===== src/rtl/onoff_pkg.sv =====
// Shared types and constants for the on/off FSM bank.
// State encoding and mode values are fixed because downstream tooling decodes them.
package onoff_pkg;

    typedef enum logic [1:0] {
        OFF      = 2'd0,
        ON_PEND  = 2'd1,
        ON       = 2'd2,
        OFF_PEND = 2'd3
    } onoff_state_e;

    localparam logic MODE_SETCLR = 1'b0;
    localparam logic MODE_TOGGLE = 1'b1;

endpackage


===== src/rtl/onoff_chan.sv =====
// One on/off channel: Moore FSM with programmable turn-on/turn-off delays,
// request decode for set/clear and toggle modes, and a global kill.
module onoff_chan
    import onoff_pkg::*;
#(
    parameter int DLY_W     = 8,
    parameter int ON_DELAY  = 3,
    parameter int OFF_DELAY = 2
) (
    input  logic clk,
    input  logic reset,
    input  logic mode,
    input  logic kill,
    input  logic a,
    input  logic b,
    output logic out,
    output logic busy
);

    // Counter load values: a pending state lasts DELAY cycles, so it
    // starts at DELAY-1 and leaves when it has counted down to zero.
    localparam logic [DLY_W-1:0] ON_LOAD  = (ON_DELAY  == 0) ? '0 : DLY_W'(ON_DELAY  - 1);
    localparam logic [DLY_W-1:0] OFF_LOAD = (OFF_DELAY == 0) ? '0 : DLY_W'(OFF_DELAY - 1);

    onoff_state_e     state_reg, state_next;
    logic [DLY_W-1:0] cnt_reg, cnt_next;
    logic             a_prev_reg;

    logic a_rise;
    logic start;
    logic stop;

    always_comb begin
        a_rise = a & ~a_prev_reg;
        if (mode == MODE_SETCLR) begin
            start = a;
            stop  = b;
        end else begin
            start = a_rise & ~b;
            stop  = a_rise | b;
        end
    end

    always_ff @(posedge clk or posedge reset) begin
        if (reset) begin
            state_reg  <= OFF;
            cnt_reg    <= '0;
            a_prev_reg <= 1'b0;
        end else begin
            state_reg  <= state_next;
            cnt_reg    <= cnt_next;
            a_prev_reg <= a;
        end
    end

    always_comb begin
        state_next = state_reg;
        cnt_next   = cnt_reg;
        if (kill) begin
            state_next = OFF;
            cnt_next   = '0;
        end else begin
            case (state_reg)
                OFF: begin
                    if (start) begin
                        if (ON_DELAY == 0) begin
                            state_next = ON;
                        end else begin
                            state_next = ON_PEND;
                            cnt_next   = ON_LOAD;
                        end
                    end
                end
                ON_PEND: begin
                    // A cancel on the expiry edge still wins.
                    if (stop) begin
                        state_next = OFF;
                        cnt_next   = '0;
                    end else if (cnt_reg == '0) begin
                        state_next = ON;
                    end else begin
                        cnt_next = cnt_reg - 1'b1;
                    end
                end
                ON: begin
                    if (stop) begin
                        if (OFF_DELAY == 0) begin
                            state_next = OFF;
                        end else begin
                            state_next = OFF_PEND;
                            cnt_next   = OFF_LOAD;
                        end
                    end
                end
                OFF_PEND: begin
                    if (start) begin
                        state_next = ON;
                        cnt_next   = '0;
                    end else if (cnt_reg == '0) begin
                        state_next = OFF;
                    end else begin
                        cnt_next = cnt_reg - 1'b1;
                    end
                end
                default: begin
                    state_next = OFF;
                    cnt_next   = '0;
                end
            endcase
        end
    end

    // Outputs depend on state only, so reset clears them without waiting for clk.
    assign out  = (state_reg == ON)      || (state_reg == OFF_PEND);
    assign busy = (state_reg == ON_PEND) || (state_reg == OFF_PEND);

endmodule


===== src/rtl/onoff_fsm_bank.sv =====
// Bank of NUM_CH independent on/off channels sharing mode and kill.
module onoff_fsm_bank
    import onoff_pkg::*;
#(
    parameter int NUM_CH    = 4,
    parameter int DLY_W     = 8,
    parameter int ON_DELAY  = 3,
    parameter int OFF_DELAY = 2
) (
    input  logic              clk,
    input  logic              reset,
    input  logic              mode,
    input  logic              kill,
    input  logic [NUM_CH-1:0] a,
    input  logic [NUM_CH-1:0] b,
    output logic [NUM_CH-1:0] out,
    output logic [NUM_CH-1:0] busy
);

    generate
        for (genvar gi = 0; gi < NUM_CH; gi++) begin : g_chan
            onoff_chan #(
                .DLY_W     (DLY_W),
                .ON_DELAY  (ON_DELAY),
                .OFF_DELAY (OFF_DELAY)
            ) u_chan (
                .clk   (clk),
                .reset (reset),
                .mode  (mode),
                .kill  (kill),
                .a     (a[gi]),
                .b     (b[gi]),
                .out   (out[gi]),
                .busy  (busy[gi])
            );
        end
    endgenerate

endmodule


===== config.mk =====
export PLATFORM = ihp-sg13g2
export DESIGN_NAME = onoff_fsm_bank
export DESIGN_NICKNAME = d
export VERILOG_FILES = /design/src/rtl/onoff_pkg.sv /design/src/rtl/onoff_chan.sv /design/src/rtl/onoff_fsm_bank.sv
export SDC_FILE = /design/constraint.sdc
export NUM_CORES = 1
export LEC_CHECK = 0
export ABC_AREA = 1
export BUFFER_PORTS_ARGS = -buffer_cell sg13g2_buf_1
export CAP_MARGIN = 30
export CORE_ASPECT_RATIO = 0.9
export CORE_MARGIN = 20
export CORE_UTILIZATION = 32
export DETAILED_ROUTE_END_ITERATION = 6
export HOLD_SLACK_MARGIN = 0.08
export PLACE_DENSITY = 0.59
export SLEW_MARGIN = 20
export SYNTH_ARGS = -nofsm -noshare
export SYNTH_HDL_FRONTEND = slang
export SYNTH_SLANG_ARGS = --single-unit

===== constraint.sdc =====
create_clock -name clk -period 1.4 [get_ports clk]
set_input_delay 0.07 -clock clk [delete_from_list [all_inputs] [get_ports clk]]
set_output_delay 0.07 -clock clk [all_outputs]
set_load 0.01 [all_outputs]

==> qor.yml, run 1 <==
antenna_found_initial: 0
holdBufCountCts: 4
path_depth: 7
cts_buffers: 9
pin_count: 20
layout.nets: 392
min_period_over_period_pct: 84.73
crit_path_frequent_cell: "nand3_1"
coreArea_um2: 14000
cts_tree: "built"
placed_area_um2: 4790
die_area_um2: 26050
outcome: "finished clean"
ys_warn_count: 1
setup_slack_ns: 0.2138
cts-resized-gates: 0
h-tree-depth: 3
root_buffer: "buf_4"
largest_reg_flops: 32
r2r_cells: 6
drtIter0Drc: 106
hold_class: "primary input to async pin"
finalClockSkew_ns: 0.007029
synth_area_leaders: "dfrbpq_1, nand2_1, nor2_1"
hpwl_um: 5685
cts_buffer_depth: 2
yosysSeqAreaShare_pct: 45.75
place.gp.congestion: 0.4662
path_buf_inv: 2
synth_nets: 361
dr.pass1.iters: 4
crit_type: "primary input to flip-flop"
grt_usage_pct: 4.038
most-common-layout-cells: "nand2_1, inv_1, dfrbpq_1"
clk_pin_slew_ns: 0.05
synth.distinct_cells: 24
period_minus_slack_ns: 1.186
wl_per_cell_um: 19.12
hold_viol: 0
finalWirelength_um: 7303
cp_cell_sequence: "dlygate4sd3_1 > buf_1 > nand3_1 > nand3_1 > a21oi_1 > nand3_1 > o21ai_1"
worstReg2RegEnd: "g_chan[0].u_chan.cnt_reg[4]$_DFFE_PP0P_"
diodes: 0
clk_latency_ns: 0.24
synth_top_area_cell: "dfrbpq_1"
total_power_mw: 4.345
start_util_pct: 33.67
rsz0062_at_grt: "false"
max_slew_margin_pct: 87.55
post_drt_via_cell_ratio: 5.550
layout_commonest_cell: "nand2_1"
syn_avg_cell_area_um2: 13.50
taps: 0
dieHeight_um: 155.1
crit_path_max_fanout: 8
gr-total-overflow: 0
fanout_violations: 0
ys_seq_elements: 44
num_rows: 29
timing.fmax_mhz: 843.0
finalSetupViolCount: 0
startpoint_type: "primary input"
final_util_pct: 35.78
vias: 2120
r2r_slack_ns: 0.25
drtAntennaViolNets: 0
powerDensity_nw_per_um2: 867.6
drc: 0
worst_slew_pin_slew_ns: 0.3123
stdcell_area_um2: 5008
ir_worst_vdd_v: 0.007850
first_global_vias: 2113
synthToLayoutAreaGrowth_pct: 6.276
worstPathRequired_ns: 1.49
end_kind: "flip-flop"
critPathSlowestCell: "dlygate4sd3_1"
grt_pass1_wl_um: 12070
crit_family: "simple AND/OR/NAND/NOR gates"
die_x_um: 167.9
netlist_instances: 349
grt_max_degree: 9
io_buffers: 19
layout-drive-gt1-share_pct: 9.162
syn_area_um2: 4712
dp_slack_ns: 0.2326
max_stage_delay_ns: 0.36
r2r_start: "g_chan[0].u_chan.state_reg[1]$_DFFE_PP0P_"
fin_tns_setup_ns: 0
cts.sinks: 44
synth_top_area_share_pct: 45.75
cts_setup_buffers: 0
p_leak_nw: 577.8
drv_slew: 0
cap_violations: 0
critPathArrivalTime_ns: 1.28
==> layer usage <==
metal | vias to the layer above | global-route usage [%] | routed length (um)
Metal5 | - | 0 | 0
Metal4 | 0 | 0 | 60
Metal3 | 14 | 6.867 | 3382
Metal2 | 918 | 9.611 | 3860
Metal1 | 1188 | - | -
==> Yosys cell counts (all sizes together) <==
cell and count:
nand2b 6, dfrbpq 44, nand3b 3, o21ai 20, nor3 1, nor2 54, buf 11, a22oi 2
nand3 29, nand2 71, a21oi 22, and2 1, xnor2 14, nor2b 13, nand4 6, inv 52
==> stage by stage <==
stage,std cells,hold slack (ns)
after global placement,365,0.1828
final,382,0.1437
after CTS,382,0.1600
after detailed placement,365,0.1850
after floorplan,349,0.1022
after global routing,382,0.1510
==> layout make-up <==
class                   instances  area (um2)
clock buffers                   9       130.6
clock inverters                 4       21.77
fillers                       919        8989
inverters                      52       299.4
multi-input cells             242        2137
flip-flops and latches         44        2156
repair buffers                 31       263.1
==> cells by family after synthesis <==
kind of cell           count (synthesis)  share of synthesized area [%]
AO/OA/AOI/OAI                         44                          8.662
XOR/XNOR                              14                          4.313
flip-flops                            44                          45.75
AND/OR/NAND/NOR                      184                          32.38
buffers and inverters                 63                          8.895
==> report_power, final <==
group | switching (mW) | internal (mW)
sequential | 0.174 | 2.14
combinational | 0.870 | 0.618
clock | 0.294 | 0.245
==> worst max-delay path by stage <==
stage | start | endpoint | slack (ns)
floorplan | reset | g_chan[0].u_chan.a_prev_reg$_DFF_PP0_ | 0.35
global placement | mode | g_chan[1].u_chan.cnt_reg[4]$_DFFE_PP0P_ | 0.28
detailed placement | mode | g_chan[1].u_chan.cnt_reg[4]$_DFFE_PP0P_ | 0.23
CTS | a[1] | g_chan[1].u_chan.cnt_reg[4]$_DFFE_PP0P_ | 0.19
global route | a[1] | g_chan[1].u_chan.cnt_reg[2]$_DFFE_PP0P_ | 0.07
finish | a[1] | g_chan[1].u_chan.cnt_reg[4]$_DFFE_PP0P_ | 0.21
Note: power is estimated with default switching activity, not from simulation.
==> run 2, diff against run 1 <==
==> constraint.sdc (replaced) <==
create_clock -name clk -period 1.25 [get_ports clk]
set_input_delay 0.0625 -clock clk [delete_from_list [all_inputs] [get_ports clk]]
set_output_delay 0.0625 -clock clk [all_outputs]
set_load 0.01 [all_outputs]
==> run 2 against run 1 <==
Via count rose by 1.7%; non-clock buffer count rose by 5; sequential cell count did not move.
==> qor.yml, run 2 (synthesis results as in run 1) <==
placed_area_um2: 4846  # +1.2%
hold_class: "primary input to flip-flop"
startpoint_type: "primary input"
num_rows: 29  # unchanged
drv_slew: 0  # unchanged
cts_buffer_depth: 2  # unchanged
h-tree-depth: 3  # unchanged
first_global_vias: 2204  # +4.3%
end_kind: "flip-flop"
whs_ns: 0.1809  # +0.03725 ns
layout_commonest_cell: "nand2_1"
grt_pass1_wl_um: 12250  # +1.5%
fillers: 933  # +1.5%
fin_tns_setup_ns: 0  # unchanged
metal4WireLength_um: 78  # +30%
max_stage_delay_ns: 0.37  # about the same
wl_per_cell_um: 19.40  # +1.5%
die_x_um: 167.9  # unchanged
finalClockSkew_ns: 0.004767  # -0.002263 ns
dr.pass1.iters: 4  # unchanged
wl_metal2_um: 4068  # +5.4%
cts_tree: "built"
largest_reg_flops: 32  # unchanged
grt_usage_pct: 4.076  # +0.038 points
rsz0062_at_grt: "false"
power_frac_seq_pct: 53.0  # -0.3 points
max_slew_margin_pct: 91.03  # +3.5 points
start_util_pct: 33.67  # unchanged
period_minus_slack_ns: 1.152
pin_count: 20  # unchanged
ir_worst_vdd_v: 0.01719  # +120%
comb_power_share_pct: 34.8  # +0.6 points
layout-drive-gt1-share_pct: 10.08  # +0.92 points
setup_slack_ns: 0.09798  # -0.1158 ns
io_buffers: 19  # unchanged
metal3WireLength_um: 3359  # -0.68%
drtAntennaViolNets: 0  # unchanged
fanout_violations: 0  # unchanged
most-common-layout-cells: "nand2_1, inv_1, dfrbpq_1"
taps: 0  # unchanged
place.gp.congestion: 0.4683  # +0.45%
synthToLayoutAreaGrowth_pct: 7.932
worst_slew_pin_slew_ns: 0.2250  # -0.08729 ns
grt_max_degree: 9  # unchanged
powerDensity_nw_per_um2: 962.1  # +11%
drtIter0Drc: 79  # -25%
outcome: "finished clean"
hpwl_um: 5851  # +2.9%
p_int_mw: 3.389  # +13%
critPathArrivalTime_ns: 1.26  # -0.02 ns
worstPathRequired_ns: 1.36  # -0.13 ns
post_drt_via_cell_ratio: 5.571  # +0.38%
stdcell_area_um2: 5086  # +1.6%
timing.fmax_mhz: 868.0
multiInputGateArea_um2: 2137  # unchanged
coreArea_um2: 14000  # unchanged
critPathSlowestCell: "dlygate4sd3_1"
layout.nets: 397  # +1.3%
cap_violations: 0  # unchanged
finalWirelength_um: 7506  # +2.8%
drc: 0  # unchanged
die_area_um2: 26050  # unchanged
clk_pin_slew_ns: 0.05  # about the same
finalSetupViolCount: 0  # unchanged
switching_share_pct: 30.74  # -0.054 points
cp_cell_sequence: "dlygate4sd3_1 > buf_1 > nand3_1 > nand3_1 > a21oi_1 > nand3_1 > nand2_1 > inv_1 > nor2_1"
vias: 2156  # +1.7%
antenna_found_initial: 0  # unchanged
gr-total-overflow: 0  # unchanged
root_buffer: "buf_4"
cts_buffers: 9  # unchanged
final_util_pct: 36.34  # +0.56 points
diodes: 0  # unchanged
crit_path_frequent_cell: "nand3_1"
cts.sinks: 44  # unchanged
crit_path_max_fanout: 4  # -4
min_period_over_period_pct: 92.16
p_leak_nw: 572.7  # -0.90%
p_sw_mw: 1.504  # +12%
hold_viol: 0  # unchanged
clkPwrFrac_pct: 12.1  # -0.3 points
ff_latch_area_um2: 2156  # unchanged
crit_type: "primary input to flip-flop"
dp_slack_ns: 0.09327  # -0.1393 ns
dieHeight_um: 155.1  # unchanged
clk_latency_ns: 0.23  # about the same
-- run 2: cell types whose count changed in the layout (fill, tap and decap cells not counted), sizes merged --
cell,delta
buf,+5
-- run 2: power by group through the flow --
stage	clock network, mW	registers, mW	logic [mW]
floorplan	0	2.57	1.41
global placement	0	2.62	1.68
detailed placement	0	2.62	1.69
CTS	0.616	2.60	1.71
global route	0.668	2.63	1.92
finish	0.594	2.59	1.70
-- run 2: layout make-up --
cell class,count,share of cell area (%)
Clock buffer,9,2.569
Clock inverter,4,0.4281
Inverter,52,5.887
Multi-Input combinational cell,242,42.03
Sequential cell,44,42.38
Timing Repair Buffer,36,6.707
-- run 2: path summary, 6_finish.rpt --
path	slack (ns)	depth (start not counted)	end	start
max	0.1	9	g_chan[2].u_chan.cnt_reg[2]$_DFFE_PP0P_	a[2]
min	0.18	6	g_chan[3].u_chan.cnt_reg[1]$_DFFE_PP0P_	b[3]
max reg2reg	0.20	7	g_chan[0].u_chan.cnt_reg[4]$_DFFE_PP0P_	g_chan[0].u_chan.state_reg[0]$_DFFE_PP0P_
min reg2reg	0.29	2	g_chan[0].u_chan.cnt_reg[7]$_DFFE_PP0P_	g_chan[0].u_chan.cnt_reg[7]$_DFFE_PP0P_
max in group asynchronous	0.74	4	g_chan[3].u_chan.cnt_reg[1]$_DFFE_PP0P_	reset
min in group asynchronous	0.19	2	g_chan[0].u_chan.cnt_reg[7]$_DFFE_PP0P_	reset
-- run 2: per-stage QoR --
stage | power, mW | cells
2_1_floorplan | 3.976 | 349
3_3_place_gp | 4.299 | 368
3_5_place_dp | 4.318 | 368
4_1_cts | 4.928 | 385
5_1_grt | 5.220 | 387
6_report | 4.893 | 387
-- run 2: critical path, delay by kind of cell --
family,cells,cell delay (ns)
buf+inv,3,0.55
simple gates,5,0.53
compound gates,1,0.12
-- run 2: timing repair --
action,4_1_cts,5_1_grt
setup buffers,0,2
hold buffers,4,0
setup endpoints to repair,0,4
resized for setup,0,0
endpoints found under the hold margin,4,0
-- run 2: routing by layer --
layer | global-route usage [%] | part of all wire, % | vias to the layer above
Metal5 | 0 | 0 | -
Metal2 | 10.00 | 54 | 930
Metal1 | - | - | 1202
Metal3 | 6.707 | 45 | 24
Metal4 | 0 | 1.0 | 0
==> run 3, diff against run 2 <==
--- a/config.mk
+++ b/config.mk
@@ -17,4 +17,5 @@
 export SLEW_MARGIN = 20
 export SYNTH_ARGS = -nofsm -noshare
 export SYNTH_HDL_FRONTEND = slang
+export SYNTH_HIERARCHICAL = 1
 export SYNTH_SLANG_ARGS = --single-unit
==> run 3 against run 2 <==
Register-to-register slack got worse by 0.05 ns; sequential share of layout area is 0.32 points lower; critical path type unchanged; fmax rose by 1.7%; hold slack worse by 0.049 ns; area after synthesis down 1.2%; largest cell class unchanged.
==> qor.yml, run 3 <==
outcome: "finished clean"
max_slew_margin_pct: 88.83  # -2.2 points
num_rows: 29  # unchanged
ys_warn_count: 7  # +6
syn_area_um2: 4654  # -1.2%
fin_tns_setup_ns: 0  # unchanged
ys_seq_elements: 44  # unchanged
synth_top_area_cell: "dfrbpq_1"
p_sw_mw: 0.8430  # -44%
cts-resized-gates: 0  # unchanged
comb_power_share_pct: 21.2  # -14 points
period_minus_slack_ns: 1.133  # -0.01874 ns
die_area_um2: 25810  # -0.93%
largest_reg_flops: 32  # unchanged
worstPathRequired_ns: 1.34  # -0.02 ns
start_util_pct: 33.50  # -0.16 points
layout_commonest_cell: "nand2_1"
cts_buffers: 9  # unchanged
post_drt_via_cell_ratio: 5.411  # -2.9%
clkPwrFrac_pct: 17.3  # +5.2 points
synth_nets: 358  # -0.83%
cts_buffer_depth: 2  # unchanged
startpoint_type: "primary input"
cap_violations: 0  # unchanged
dieHeight_um: 154.4  # -0.46%
first_global_vias: 2171  # -1.5%
critPathLaunch: "a[2]"
fanout_violations: 0  # unchanged
cts_tree: "built"
layout-drive-gt1-share_pct: 7.731  # -2.3 points
netlist_instances: 346  # -0.86%
hpwl_um: 5456  # -6.8%
vias: 2170  # +0.65%
io_buffers: 19  # unchanged
antenna_found_initial: 0  # unchanged
yosysSeqAreaShare_pct: 46.32  # +0.57 points
drtIter0Drc: 79  # unchanged
crit_path_max_fanout: 7  # +3
r2r_cells: 8  # +1
synthTopCellsByCount: "nand2_1, inv_1, dfrbpq_1"
syn_avg_cell_area_um2: 13.45  # -0.38%
grt_pass1_wl_um: 11980  # -2.2%
wl_metal2_um: 3658  # -10%
die_x_um: 167.1  # -0.47%
synth_area_leaders: "dfrbpq_1, nand2_1, nand3_1"
timing.fmax_mhz: 882.4  # +1.7%
grt_usage_pct: 3.989  # -0.087 points
taps: 0  # unchanged
finalClockSkew_ns: 0.007569  # +0.002802 ns
p_int_mw: 2.636  # -22%
drv_slew: 0  # unchanged
h-tree-depth: 3  # unchanged
synth_ff_type: "dfrbpq_1"
total_power_mw: 3.480  # -29%
crit_type: "primary input to flip-flop"
drtAntennaViolNets: 0  # unchanged
most-common-layout-cells: "nand2_1, inv_1, dfrbpq_1"
synth.most_common_cell: "nand2_1"
r2r_start: "g_chan[2].u_chan/state_reg[1]$_DFFE_PP0P_"
grt_max_degree: 9  # unchanged
gr-total-overflow: 0  # unchanged
synthToLayoutAreaGrowth_pct: 10.10
finalSetupViolCount: 0  # unchanged
critPathArrivalTime_ns: 1.22  # -0.04 ns
metal4WireLength_um: 25  # -68%
dpl.cell_count: 383  # +4.1%
power_frac_seq_pct: 61.5  # +8.5 points
powerDensity_nw_per_um2: 679.1  # -29%
hold_class: "primary input to async pin"
drc: 0  # unchanged
pin_count: 20  # unchanged
cts.sinks: 44  # unchanged
place.gp.congestion: 0.4919  # +5.0%
worst_slew_pin_slew_ns: 0.2800  # +0.05507 ns
synth.distinct_cells: 19  # -21%
metal3WireLength_um: 3490  # +3.9%
stdcell_count: 401  # +3.6%
root_buffer: "buf_4"
r2r_slack_ns: 0.15  # -0.05 ns
rsz0062_at_grt: "false"
synth_top_area_share_pct: 46.32  # +0.57 points
clk_pin_slew_ns: 0.05  # about the same
diodes: 0  # unchanged
dr.pass1.iters: 4  # unchanged
hold_viol: 0  # unchanged
coreArea_um2: 13890  # -0.75%
clk_latency_ns: 0.23  # about the same
finalWirelength_um: 7174  # -4.4%
wl_per_cell_um: 17.89  # -7.8%
layout.nets: 411  # +3.5%
ir_worst_vdd_v: 0.009490  # -45%
switching_share_pct: 24.23  # -6.5 points
worstReg2RegEnd: "g_chan[2].u_chan/cnt_reg[3]$_DFFE_PP0P_"
end_kind: "flip-flop"
min_period_over_period_pct: 90.66  # -1.5 points
p_leak_nw: 563.3  # -1.6%
## run 3: cell types whose count changed after synthesis, sizes merged, moves of 3 or more
cell    before  now
nor2b       13    6
inv         52   58
a21oi       22    9
o21ai       20   29
nor2        54   23
buf         11    4
nand3b       3    0
nand3       29   42
nand2       71  105
## run 3: kinds of logic after synthesis
family | Yosys count | synth area share [%]
and+or+nand+nor | 185 | 32.71
buffers and inverters | 62 | 8.265
DFF | 44 | 46.32
AOI/OAI and AO/OA | 38 | 7.407
xor gates and xnor gates | 17 | 5.302
## run 3: worst max path at each step
| stage | to | slack (ns) |
|---|---|---|
| floorplan | g_chan[3].u_chan/state_reg[1]$_DFFE_PP0P_ | 0.16 |
| global placement | g_chan[1].u_chan/cnt_reg[3]$_DFFE_PP0P_ | 0.18 |
| detailed placement | g_chan[2].u_chan/state_reg[1]$_DFFE_PP0P_ | 0.15 |
| CTS | g_chan[2].u_chan/cnt_reg[3]$_DFFE_PP0P_ | 0.12 |
| global route | g_chan[2].u_chan/cnt_reg[5]$_DFFE_PP0P_ | 0.01 |
| finish | g_chan[2].u_chan/cnt_reg[3]$_DFFE_PP0P_ | 0.12 |
## run 3: final cells by class
class                      instances  area [um2]
timing repair buffer              46       384.7
clock inverter                     4       21.77
fill                             923        8767
sequential                        44        2156
clock buffer                       9       130.6
inverter                          58       317.5
multi-input combinational        240        2114
## run 3: power by group through the flow
| stage | logic (mW) | registers, mW | clock network (mW) |
|---|---|---|---|
| floorplan | 0.536 | 2.16 | 0 |
| global placement | 0.729 | 2.16 | 0 |
| detailed placement | 0.732 | 2.17 | 0 |
| CTS | 0.745 | 2.14 | 0.627 |
| global route | 0.835 | 2.15 | 0.675 |
| finish | 0.738 | 2.14 | 0.601 |
## run 3: critical path, stage by stage
cell	delay (ns)
dlygate4sd3_1	0.36
buf_1	0.11
nand3_1	0.07
nand4_1	0.14
nand2_1	0.08
nand3_1	0.25
o21ai_1	0.15
## run 3: what timing repair did
| item | in CTS | in global routing |
|---|---|---|
| hold buffers | 4 | 0 |
| setup buffers | 0 | 1 |
| endpoints found under the setup margin | 0 | 1 |
| hold endpoints to repair | 4 | 0 |
## run 3: layer usage
layer   share of wire [%]  vias up  track usage, %
Metal1                  -     1225               -
Metal2                 51      937           9.153
Metal3                 49        8           7.040
Metal4               0.35        0               0
Metal5                  0        -               0
## run 3: through the flow
step | instance area, um2 | utilization [%] | hold slack [ns] | setup WS, ns
after global placement | 4899 | 35.27 | 0.1714 | 0.1802
final | 5124 | 36.89 | 0.1321 | 0.1167
after global routing | 5124 | 36.89 | 0.1406 | 0.01225
after detailed placement | 4899 | 35.27 | 0.1710 | 0.1497
after CTS | 5117 | 36.83 | 0.1308 | 0.1198
after floorplan | 4654 | - | 0.09473 | 0.1567
